===== config.mk =====
export PLATFORM = ihp-sg13g2
export DESIGN_NAME = mem_stall_ctrl
export DESIGN_NICKNAME = d
export VERILOG_FILES = /design/src/rtl/mem_stall_ctrl.sv
export SDC_FILE = /design/constraint.sdc
export NUM_CORES = 1
export LEC_CHECK = 0
export BUFFER_PORTS_ARGS = -buffer_cell sg13g2_buf_2
export CAP_MARGIN = 15
export CORE_AREA = 18 18 81 84
export DETAILED_ROUTE_END_ITERATION = 8
export DIE_AREA = 0 0 99 102
export HOLD_SLACK_MARGIN = 0.05
export PLACE_DENSITY = 0.84
export SLEW_MARGIN = 20
export SYNTH_ARGS = -nofsm -noshare
export SYNTH_HDL_FRONTEND = slang
export SYNTH_SLANG_ARGS = --single-unit

===== constraint.sdc =====
create_clock -name clk -period 1.7 [get_ports clk]
set_input_delay 0.34 -clock clk [delete_from_list [all_inputs] [get_ports clk]]
set_output_delay 0.34 -clock clk [all_outputs]
set_load 0.01 [all_outputs]

===== src/rtl/mem_stall_ctrl.sv =====
// Memory-stage stall controller: data request issue, miss freeze, fetch bubbles.
// Optional watchdog on long misses: define MEM_STALL_WATCHDOG_EN.
module mem_stall_ctrl #(
  parameter int TIMEOUT_CYCLES = 64,
  parameter int CNT_W = 16
) (
  input  logic             clk,
  input  logic             rst,
  input  logic             DMemEn_tomem,
  input  logic             DMemWrite_tomem,
  input  logic             Halt_tomem,
  input  logic             DMemDone,
  input  logic             IMemStall,
  output logic             DMemRd,
  output logic             DMemWr,
  output logic             pc_en,
  output logic             ifid_en,
  output logic             idex_en,
  output logic             exmem_en,
  output logic             memwb_en,
  output logic             ifid_bubble,
  output logic             memwb_bubble,
  output logic [CNT_W-1:0] stall_cycles,
  output logic             err
);

  typedef enum logic {
    IDLE,
    WAIT
  } stateT;

  stateT state;
  stateT stateNext;
  logic req;
  logic dstall;
  logic opWrite;
  logic rdReq;
  logic wrReq;

  assign req = DMemEn_tomem & ~Halt_tomem & ~rst;

  // Next state, request polarity and data-stall decision.
  always_comb begin
    stateNext = state;
    dstall = 1'b0;
    rdReq = 1'b0;
    wrReq = 1'b0;
    unique case (state)
      IDLE: begin
        if (req) begin
          rdReq = ~DMemWrite_tomem;
          wrReq = DMemWrite_tomem;
          if (!DMemDone) begin
            dstall = 1'b1;
            stateNext = WAIT;
          end
        end
      end
      WAIT: begin
        rdReq = ~opWrite;
        wrReq = opWrite;
        if (DMemDone) begin
          stateNext = IDLE;
        end else begin
          dstall = 1'b1;
        end
      end
      default: stateNext = IDLE;
    endcase
    if (rst) begin
      stateNext = IDLE;
      dstall = 1'b0;
      rdReq = 1'b0;
      wrReq = 1'b0;
    end
  end

  assign DMemRd = rdReq;
  assign DMemWr = wrReq;

  // Pipeline enables and bubbles; data stall outranks fetch stall.
  always_comb begin
    pc_en = 1'b1;
    ifid_en = 1'b1;
    idex_en = 1'b1;
    exmem_en = 1'b1;
    memwb_en = 1'b1;
    ifid_bubble = 1'b0;
    memwb_bubble = 1'b0;
    if (dstall) begin
      pc_en = 1'b0;
      ifid_en = 1'b0;
      idex_en = 1'b0;
      exmem_en = 1'b0;
      memwb_bubble = 1'b1;
    end else if (!rst) begin
      if (IMemStall) begin
        pc_en = 1'b0;
        ifid_bubble = 1'b1;
      end
      if (Halt_tomem) begin
        pc_en = 1'b0;
      end
    end
  end

  // State register; the access type is captured so a miss keeps its polarity.
  always_ff @(posedge clk) begin
    if (rst) begin
      state <= IDLE;
      opWrite <= 1'b0;
    end else begin
      state <= stateNext;
      if (state == IDLE && req) begin
        opWrite <= DMemWrite_tomem;
      end
    end
  end

  // Saturating count of data-stall cycles.
  always_ff @(posedge clk) begin
    if (rst) begin
      stall_cycles <= '0;
    end else if (dstall && stall_cycles != '1) begin
      stall_cycles <= stall_cycles + 1'b1;
    end
  end

`ifdef MEM_STALL_WATCHDOG_EN
  localparam int WdW = $clog2(TIMEOUT_CYCLES + 1);

  logic [WdW-1:0] wdCnt;
  logic errQ;

  // Count WAIT cycles of the current miss; flag a sticky error on timeout.
  always_ff @(posedge clk) begin
    if (rst) begin
      wdCnt <= '0;
      errQ <= 1'b0;
    end else begin
      if (state == IDLE && stateNext == WAIT) begin
        wdCnt <= '0;
      end else if (state == WAIT && wdCnt != WdW'(TIMEOUT_CYCLES)) begin
        wdCnt <= wdCnt + 1'b1;
      end
      if (state == WAIT && wdCnt == WdW'(TIMEOUT_CYCLES - 1)) begin
        errQ <= 1'b1;
      end
    end
  end

  assign err = errQ;
`else
  assign err = 1'b0;
`endif

endmodule

==> results of run 1 <==
-- where the power goes --
| part | total [W] | internal (W) | switching [W] |
|---|---|---|---|
| clock network | 0.000156 | 0.0000619 | 0.0000944 |
| registers | 0.000577 | 0.000574 | 0.00000317 |
| logic | 0.0000451 | 0.0000167 | 0.0000284 |
-- stage by stage --
step	instance area (µm²)	setup slack, ns
5_1_grt	2410	0.213
4_1_cts	2410	0.292
6_report	2410	0.289
3_5_place_dp	2360	0.249
3_3_place_gp	2360	0.309
2_1_floorplan	2130	0.479
-- final cells by class --
class	instances	share of cell area (%)
clock inverters	2	0.451
tie cells	20	6.02
flip-flops and latches	18	36.5
inverters	15	3.61
repair buffers	37	13.5
multi-input cells	85	38.0
clock buffers	5	1.88
-- metal layers --
metal	track usage, %	part of all wire (%)	vias up
Metal1	-	-	542
Metal2	16.5	57	398
Metal3	7.84	36	28
Metal4	1.03	7.4	0
Metal5	0	0	-
-- registers in the layout, summed over array words and instances (netlist names) --
register      cells
opWrite           1
stall_cycles     16
state             1
-- critical path: stages --
cell and delay (ns):
buf_2 0.07, nand2b_1 0.13, a21oi_2 0.17, buf_1 0.19, nor2_1 0.08, buf_2 0.09
-- cell usage after synthesis --
cell	n	share of area, %
a22oi_1	1	0.54
a221oi_1	2	1.5
tielo	1	0.36
nand3_1	6	2.7
or2_1	1	0.45
and4_1	6	4.4
or4_1	1	0.73
buf_8	2	2.4
nor4_1	3	1.6
nor2_1	16	5.8
a21o_1	1	0.64
tiehi	1	0.36
o21ai_1	2	0.91
nand4_1	7	3.8
dfrbpq_1	18	44
and2_1	3	1.4
a21oi_2	1	0.73
mux2_1	11	10
nor3_1	4	1.8
nor2b_1	5	2.3
nand2b_1	2	0.91
and3_1	2	1.3
nand2_1	5	1.8
inv_4	1	0.54
buf_1	7	2.5
inv_1	14	3.8
a21oi_1	6	2.7
-- final timing paths --
path | start | endpoint | slack [ns] | depth (start not counted)
worst min register to register | opWrite | opWrite | 0.34 | 2
worst max register to register | state | stall_cycles[2] | 0.50 | 6
worst max-delay path | Halt_tomem | pc_en | 0.29 | 6
worst min-delay path | rst | opWrite | 0.32 | 2
-- cell families (layout without fill, tap and decap cells) --
| group | Yosys count | in the layout | share of synthesized area (%) |
|---|---|---|---|
| buffers and inverters | 24 | 59 | 9.26 |
| flip-flops | 18 | 18 | 44.1 |
| AND/OR/NAND/NOR | 61 | 61 | 28.9 |
| other | 2 | 20 | 0.726 |
| AO/OA/AOI/OAI | 13 | 13 | 6.99 |
| multiplexers | 11 | 11 | 9.98 |
==> flow_summary.json, run 1 <==
{
  "drt_iter0_markers": 139,
  "dp_hpwl_um": 3200,
  "fill_cells": 234,
  "wl_per_cell_um": 21.8,
  "multi_input_comb_area_um2": 918,
  "ys_ff_latch": 18,
  "gp_congestion": 0.475,
  "clk_latency_ns": 0.19,
  "routed-wl-metal4_um": 293,
  "hp-class": "in -> reg",
  "cts_resized": 0,
  "hold_buffers": 0,
  "clock_sinks": 18,
  "cts_setup_buffers": 0,
  "finalSetupTns_ns": 0,
  "cts.path.max_buffers": 2,
  "port_buffers": 30,
  "via_per_inst": 5.32,
  "status": "completed",
  "avgSynthCellArea_um2": 15.5,
  "initial_utilization_pct": 49.9,
  "ant_nets": 0,
  "period_share_pct": 83.0,
  "io_pins": 33,
  "fin_worst_skew_ns": 0.00644,
  "worst_setup_hold_path_clk_slew_ns": 0.05,
  "row_count": 17,
  "cts_made_buffers": 5,
  "die_area_um2": 10100,
  "grt_antenna_before_repair": 0,
  "p_per_area_nw_per_um2": 323,
  "route.metal3.wl_um": 1420,
  "period_minus_slack_ns": 1.41,
  "routed_wl_um": 3970,
  "cts_tree": "built",
  "hold_ws_ns": 0.322,
  "fanout_violations": 0,
  "root_buffer": "buf_2",
  "slew_headroom_pct": 91.9,
  "synthesis.area_um2": 2000,
  "grtUsageTotal_pct": 6.10,
  "setup_viol": 0,
  "startpoint_type": "input port",
  "p_leak_nw": 107,
  "cp.required_ns": 1.36,
  "grt_pass1_wl_um": 6610,
  "power_w": 0.000779,
  "wl_metal2_um": 2260,
  "tapCellCount": 0,
  "final_cell_mix": "36 x buf_2, 19 x tiehi, 18 x dfrbpq_1, 16 x inv_1, 16 x nor2_1",
  "vdd_drop_max_uv": 2790,
  "synth.yosys.seq_area_share_pct": 44.1,
  "gr-total-overflow": 0,
  "finalMaxSlewViolations": 0,
  "vias": 968,
  "antenna_cells": 0,
  "dieWidth_um": 99,
  "tightest_slew_ns": 0.202,
  "synth_cell_type_count": 27,
  "post-route-util_pct": 60.2,
  "cp_max_fo": 8,
  "syn2layout_area_growth_pct": 20.7,
  "syn_inst": 129,
  "hold_violations": 0,
  "die_height_um": 102,
  "final_common_cell": "buf_2",
  "grt_pass1_vias": 1002,
  "drt_pass1_iterations": 4,
  "rsz0062_at_grt": "false",
  "htree_levels": 2,
  "drive_above_1_share_pct": 20.9,
  "core_area_um2": 4010,
  "drc_errors": 0,
  "end_kind": "primary output",
  "critPathArrivalTime_ns": 1.07,
  "ys_warn_count": 1,
  "crit_type": "in -> out",
  "placedCellCount": 175,
  "fmax_mhz": 709,
  "nets": 189,
  "stdcell_count": 182,
  "drv_cap": 0,
  "grt_max_degree": 9,
  "regArea_um2": 882
}
(Power assumes the default switching activity.)
==> inputs of run 2 (changes only) <==
--- a/config.mk
+++ b/config.mk
@@ -5,13 +5,13 @@
 export SDC_FILE = /design/constraint.sdc
 export NUM_CORES = 1
 export LEC_CHECK = 0
+export ABC_AREA = 1
 export BUFFER_PORTS_ARGS = -buffer_cell sg13g2_buf_2
 export CAP_MARGIN = 15
-export CORE_AREA = 18 18 81 84
+export CORE_UTILIZATION = 48
 export DETAILED_ROUTE_END_ITERATION = 8
-export DIE_AREA = 0 0 99 102
 export HOLD_SLACK_MARGIN = 0.05
-export PLACE_DENSITY = 0.84
+export PLACE_DENSITY = 0.83
 export SLEW_MARGIN = 20
 export SYNTH_ARGS = -nofsm -noshare
 export SYNTH_HDL_FRONTEND = slang
==> constraint.sdc (replaced) <==
create_clock -name clk -period 1.16 [get_ports clk]
set_input_delay 0.232 -clock clk [delete_from_list [all_inputs] [get_ports clk]]
set_output_delay 0.232 -clock clk [all_outputs]
set_load 0.01 [all_outputs]
==> run 2 against run 1 <==
  * The run now ends with negative setup slack unresolved
  * Via count grew 63%
  * Register-to-register slack lost 0.86 ns
  * Worst hold slack lost 0.083 ns
  * Clock power increased by 59%
  * Wire length rose by 59%
  * Global-route usage grew 0.86 points
  * Combinational power is 100% higher
  * Sequential share of layout area down 8.9 points
  * Worst setup slack worse by 0.65 ns
  * Clock-buffer cell count increased by 1
  * Highest routed layer unchanged
==> flow_summary.json, run 2 <==
{
  "routed_wl_um": 6340,
  "fill_cells": 139,
  "gp_congestion": 0.532,
  "ant_nets": 0,
  "yosysMostFrequentCell": "nand2_1",
  "final_cell_mix": "77 x buf_1, 37 x buf_2, 23 x inv_1, 19 x nand2_1, 19 x tiehi",
  "drv_cap": 0,
  "gr-total-overflow": 0,
  "syn2layout_area_growth_pct": 59.1,
  "vdd_drop_max_uv": 5220,
  "fmax_mhz": 659,
  "tapCellCount": 0,
  "fanout_violations": 0,
  "slowest_delay_ns": 0.21,
  "whs_path_depth": 3,
  "top_regs": "stall_cycles (16), opWrite (1), state (1)",
  "synth_xor_area_share_pct": 2.87,
  "nets": 288,
  "avgSynthCellArea_um2": 13.6,
  "dp_hpwl_um": 3500,
  "grt_antenna_before_repair": 0,
  "stdcell_count": 282,
  "setup_viol": 16,
  "drt_iter0_markers": 191,
  "port_buffers": 30,
  "largest_reg_flops": 16,
  "end_kind": "register",
  "hp-class": "in -> reg",
  "syn_inst": 149,
  "synthMuxAreaShare_pct": 0,
  "p_per_area_nw_per_um2": 368,
  "dieWidth_um": 99.9,
  "synth.top_cell.area_share_pct": 43.6,
  "tightest_slew_ns": 0.253,
  "regArea_um2": 889,
  "grt_max_degree": 9,
  "multi_input_comb_area_um2": 983,
  "ys_warn_count": 1,
  "synth_comb_area_leader": "simple AND/OR/NAND/NOR gates",
  "die_height_um": 99.9,
  "startpoint_type": "register",
  "synthSimpleGateAreaFrac_pct": 34.6,
  "rsz0062_at_grt": "true",
  "grt_pass1_wl_um": 7380,
  "root_buffer": "buf_2",
  "synth.area.top_cells": "dfrbpq_1 44%, nand2_1 9.7%, nand3_1 7.2%, inv_1 5.7%, a21oi_1 5.4%",
  "ys_top_cells_by_count": "27 x nand2_1, 21 x inv_1, 18 x dfrbpq_1",
  "synth_cell_type_count": 27,
  "period_minus_slack_ns": 1.52,
  "crit_type": "reg -> reg",
  "vias": 1578,
  "cp.required_ns": 1.23,
  "io_pins": 33,
  "status": "finished, violations left",
  "htree_levels": 2,
  "cts.path.max_buffers": 2,
  "antenna_cells": 0,
  "placedCellCount": 225,
  "ys_ff_latch": 18,
  "synth_top_area_cell": "dfrbpq_1",
  "row_count": 16,
  "drive_above_1_share_pct": 27.0,
  "critPathSlowestCell": "dfrbpq_2",
  "wl_per_cell_um": 22.5,
  "power_w": 0.00118,
  "top_register": "stall_cycles",
  "fin_worst_skew_ns": 0.0120,
  "initial_utilization_pct": 52.0,
  "cts_tree": "built",
  "die_area_um2": 9980,
  "setup_ws_ns": -0.357,
  "final_common_cell": "buf_1",
  "r2r_cells": 10,
  "violations": "negative setup slack",
  "clk_latency_ns": 0.20,
  "period_share_pct": 131,
  "p_leak_nw": 67.8,
  "finalMaxSlewViolations": 0,
  "via_per_inst": 5.60,
  "clock_sinks": 18,
  "grtUsageTotal_pct": 6.96,
  "critPathArrivalTime_ns": 1.59,
  "cts_made_buffers": 5,
  "synth_compound_area_share_pct": 7.00,
  "ys.flop_type": "dfrbpq_1",
  "synthesis.area_um2": 2020,
  "drc_errors": 0,
  "drt_pass1_iterations": 4,
  "worst_setup_hold_path_clk_slew_ns": 0.07,
  "synth.yosys.seq_area_share_pct": 43.6,
  "hold_violations": 0,
  "cp_max_fo": 5,
  "hold_buffers": 0,
  "slew_headroom_pct": 89.9,
  "core_area_um2": 3890,
  "path_cells": "nand3_1 -> nor3_2 -> nand4_1 -> nor3_2 -> nand4_1 -> buf_2 -> buf_2 -> nand3_1 -> nand2_1 -> nor2b_1",
  "grt_pass1_vias": 1250
}
-- run 2: changes by cell type after synthesis, moves of 4 or more --
cell     change
nand4_1      -4
nand3_1     +10
nor2_2       +4
mux2_1      -11
nor2_1       -8
a21oi_1      +6
nand2_1     +22
and4_1       -6
inv_1        +7
-- run 2: where the power goes --
group	total (W)	internal (W)	switching (W)
registers	0.000842	0.000839	0.00000244
clock network	0.000248	0.000100	0.000148
logic	0.0000924	0.0000403	0.0000521
total	0.00118	0.000980	0.000202
-- run 2: path summary, 6_finish.rpt --
check	from	to	slack, ns
min reg2reg	stall_cycles[6]	stall_cycles[6]	0.34
min	DMemDone	state	0.24
max	stall_cycles[0]	stall_cycles[7]	-0.36
max reg2reg	stall_cycles[0]	stall_cycles[7]	-0.36
-- run 2: kinds of logic (layout without fill, tap and decap cells) --
group | after synthesis | after routing
flip-flops | 18 | 18
buffers and inverters | 31 | 146
AO/OA/AOI/OAI | 15 | 15
AND/OR/NAND/NOR | 79 | 79
other | 2 | 20
XOR/XNOR | 4 | 4
-- run 2: cell type report --
type                       count  area share, %
multi-input combinational     98           30.6
timing repair buffer         116           31.5
sequential                    18           27.7
clock buffer                   6           1.64
inverter                      22           3.78
clock inverter                 2          0.339
tie                           20           4.51
-- run 2: through the flow --
| step | hold slack [ns] | utilization [%] | TNS [ns] | setup slack (ns) | area (µm²) |
|---|---|---|---|---|---|
| after global placement | 0.298 | 67.2 | -1.70 | -0.152 | 2610 |
| after CTS | 0.270 | 72.5 | -1.97 | -0.157 | 2820 |
| after global routing | 0.218 | 82.6 | -7.16 | -0.504 | 3220 |
| after detailed placement | 0.303 | 67.2 | -2.03 | -0.193 | 2610 |
| final | 0.239 | 82.6 | -4.77 | -0.357 | 3220 |
| after floorplan | 0.288 | - | -0.399 | -0.0633 | 2160 |
-- run 2: worst max-delay path, delay by kind of cell (launching register included) --
kind          cells  cell delay [ns]
buf+inv           2             0.22
flops             1             0.21
simple gates      8             0.96
-- run 2: what timing repair did --
action | in CTS | in global routing
pin swaps | 6 | 12
setup buffers | 16 | 34
resized for setup | 8 | 21
setup endpoints to repair | 22 | 23
-- run 2: per-layer routing --
layer	wire, µm	track usage, %	part of all wire (%)	up-vias
Metal1	-	-	-	731
Metal5	0	0	0	-
Metal4	757	0.401	12	0
Metal3	2570	10.4	41	130
Metal2	3010	18.0	47	717
==> inputs of run 3 (changes only) <==
--- a/config.mk
+++ b/config.mk
@@ -12,6 +12,8 @@
 export DETAILED_ROUTE_END_ITERATION = 8
 export HOLD_SLACK_MARGIN = 0.05
 export PLACE_DENSITY = 0.83
+export RECOVER_POWER = 100
+export SETUP_SLACK_MARGIN = 0.3
 export SLEW_MARGIN = 20
 export SYNTH_ARGS = -nofsm -noshare
 export SYNTH_HDL_FRONTEND = slang
==> constraint.sdc (replaced) <==
create_clock -name clk -period 1.37 [get_ports clk]
set_input_delay 0.274 -clock clk [delete_from_list [all_inputs] [get_ports clk]]
set_output_delay 0.274 -clock clk [all_outputs]
set_load 0.01 [all_outputs]
==> run 3 against run 2 <==
  * The flow still finishes with violations (negative setup slack)
  * Sequential cell count is the same
  * Wire length grew 28%
  * Worst hold slack gained 0.023 ns
  * Clock power shrank 8.9%
  * Worst setup slack gained 0.091 ns
  * Critical path type unchanged
  * Largest power group unchanged
==> flow_summary.json, run 3 (synthesis gave the netlist of run 2 again) <==
{
  "status": "finished, violations left",
  "violations": "negative setup slack",
  "setup_viol": 15,
  "r2r_cells": 11,
  "slew_headroom_pct": 90.7,
  "period_share_pct": 119,
  "cts_made_buffers": 5,
  "pwr-share-clk_pct": 21.5,
  "crit_type": "reg -> reg",
  "cts.path.max_buffers": 2,
  "r2r-start": "stall_cycles[1]",
  "dp_hpwl_um": 3200,
  "fill_cells": 110,
  "drt_pass1_iterations": 4,
  "finalMaxSlewViolations": 0,
  "period_minus_slack_ns": 1.64,
  "tapCellCount": 0,
  "grtUsageTotal_pct": 8.62,
  "final_common_cell": "buf_1",
  "final_cell_mix": "72 x buf_1, 37 x buf_2, 19 x inv_1, 19 x tiehi, 16 x nand3_1",
  "place_area_um2": 2460,
  "drv_cap": 0,
  "critPathArrivalTime_ns": 1.70,
  "fin_area_um2": 3470,
  "path_cells": "nand2_2 -> nor3_2 -> nand4_1 -> buf_1 -> nor2_2 -> nand2_2 -> nor2_2 -> nand3_1 -> nor3_2 -> nor2b_1 -> nor2_1",
  "die_area_um2": 9980,
  "clock_sinks": 18,
  "initial_utilization_pct": 52.0,
  "grt_max_degree": 9,
  "routed_wl_um": 8090,
  "io_pins": 33,
  "startpoint_type": "register",
  "crit_path_end": "stall_cycles[12]",
  "fanout_violations": 0,
  "dieWidth_um": 99.9,
  "seq_power_share_pct": 67.7,
  "tightest_slew_ns": 0.234,
  "worst_setup_hold_path_clk_slew_ns": 0.07,
  "r2r_end": "stall_cycles[12]",
  "hp-class": "in -> reg",
  "slowest_delay_ns": 0.24,
  "power.switching_w": 0.000200,
  "rsz0062_at_grt": "true",
  "grt_pass1_vias": 1450,
  "gp_congestion": 0.489,
  "grt_pass1_wl_um": 9220,
  "largest_reg_flops": 16,
  "syn2layout_area_growth_pct": 71.6,
  "top_register": "stall_cycles",
  "cp_max_fo": 4,
  "critPathSlowestCell": "nand4_1",
  "hold_violations": 0,
  "root_buffer": "buf_2",
  "p_sw_share_pct": 19.0,
  "drive_above_1_share_pct": 35.1,
  "setup_ws_ns": -0.267,
  "drt_iter0_markers": 210,
  "p_per_area_nw_per_um2": 303,
  "fin_worst_skew_ns": 0.0256,
  "port_buffers": 30,
  "top_regs": "stall_cycles (16), opWrite (1), state (1)",
  "antenna_cells": 0,
  "vias": 1711,
  "drc_errors": 0,
  "row_count": 16,
  "nets": 288,
  "vdd_drop_max_uv": 4500,
  "p_leak_nw": 60.5,
  "end_kind": "register",
  "finalSetupTns_ns": -2.20,
  "wl_per_cell_um": 28.7,
  "via_per_inst": 6.07,
  "core_area_um2": 3890,
  "htree_levels": 2,
  "cp.required_ns": 1.44,
  "clk_latency_ns": 0.22,
  "hold_buffers": 0,
  "fmax_mhz": 611,
  "rrSetupSlack_ns": -0.27,
  "cts_tree": "built",
  "gr-total-overflow": 0,
  "p_int_w": 0.000851,
  "grt_antenna_before_repair": 0,
  "pwr-share-comb_pct": 10.8,
  "startpoint": "stall_cycles[1]",
  "die_height_um": 99.9,
  "ant_nets": 0
}
==> run 3: cell count changes in the layout (fill, tap and decap cells not counted), moves of 2 or more <==
cell,change
buf_1,-5
nand2_1,-5
nand2_2,+5
inv_1,-4
a21oi_1,-3
a21oi_2,+3
buf_16,+3
buf_8,+3
inv_8,+2
nor2_1,-2
nor2_2,+2
==> run 3: worst min-delay path by stage <==
stage                    start               to  slack (ns)  cells past startpoint
4_1_cts                    rst  stall_cycles[0]        0.27                      4
3_5_place_dp   stall_cycles[0]  stall_cycles[0]        0.30                      2
5_1_grt                    rst  stall_cycles[1]        0.25                      4
2_1_floorplan          opWrite          opWrite        0.29                      2
3_3_place_gp   stall_cycles[1]  stall_cycles[1]        0.30                      2
6_report                   rst  stall_cycles[1]        0.26                      4
==> run 3: cell type report <==
type                    instances  area [µm²]  share of cell area, %
clock buffers                   6        52.6                   1.52
multi-input cells              98        1050                   30.2
flip-flops and latches         18         891                   25.7
inverters                      22         154                   4.45
tie cells                      20         145                   4.18
clock inverters                 2        10.9                  0.314
repair buffers                116        1170                   33.7
==> run 3: what timing repair did <==
item,in CTS,in global routing
gates resized for setup,18,44
setup buffers,57,17
endpoints found under the setup margin,24,25
pin swaps,10,21
==> run 3: metrics by stage <==
step / hold WS [ns] / cells / utilization, % / power (W) / setup slack [ns]
finish: 0.262 / 282 / 89.2 / 0.00105 / -0.267
floorplan: 0.286 / 167 / - / 0.000766 / 0.147
global placement: 0.300 / 200 / 63.2 / 0.000777 / 0.0605
global route: 0.251 / 282 / 89.2 / 0.00107 / -0.365
CTS: 0.266 / 265 / 79.7 / 0.00100 / 0.0559
detailed placement: 0.305 / 200 / 63.2 / 0.000779 / -0.0566
==> run 3: power groups by stage <==
stage / Sequential, W / Combinational, W / Clock (W)
after floorplan: 0.000725 / 0.0000405 / 0
after global placement: 0.000725 / 0.0000522 / 0
after detailed placement: 0.000725 / 0.0000532 / 0
after CTS: 0.000712 / 0.0000772 / 0.000211
after global routing: 0.000710 / 0.000120 / 0.000243
final: 0.000711 / 0.000114 / 0.000226
==> run 3: routing by layer <==
layer | track usage (%) | up-vias | wire length (µm)
Metal1 | - | 735 | -
Metal2 | 24.5 | 785 | 3770
Metal3 | 11.1 | 191 | 2860
Metal4 | 0.751 | 0 | 1470
Metal5 | 0 | - | 0
==> run 3: worst max-delay path: cells and delay by family (launching register included) <==
kind / cells / cell delay [ns]
AND/OR/NAND/NOR: 10 / 1.13
flip-flops: 1 / 0.22
buffers and inverters: 1 / 0.13
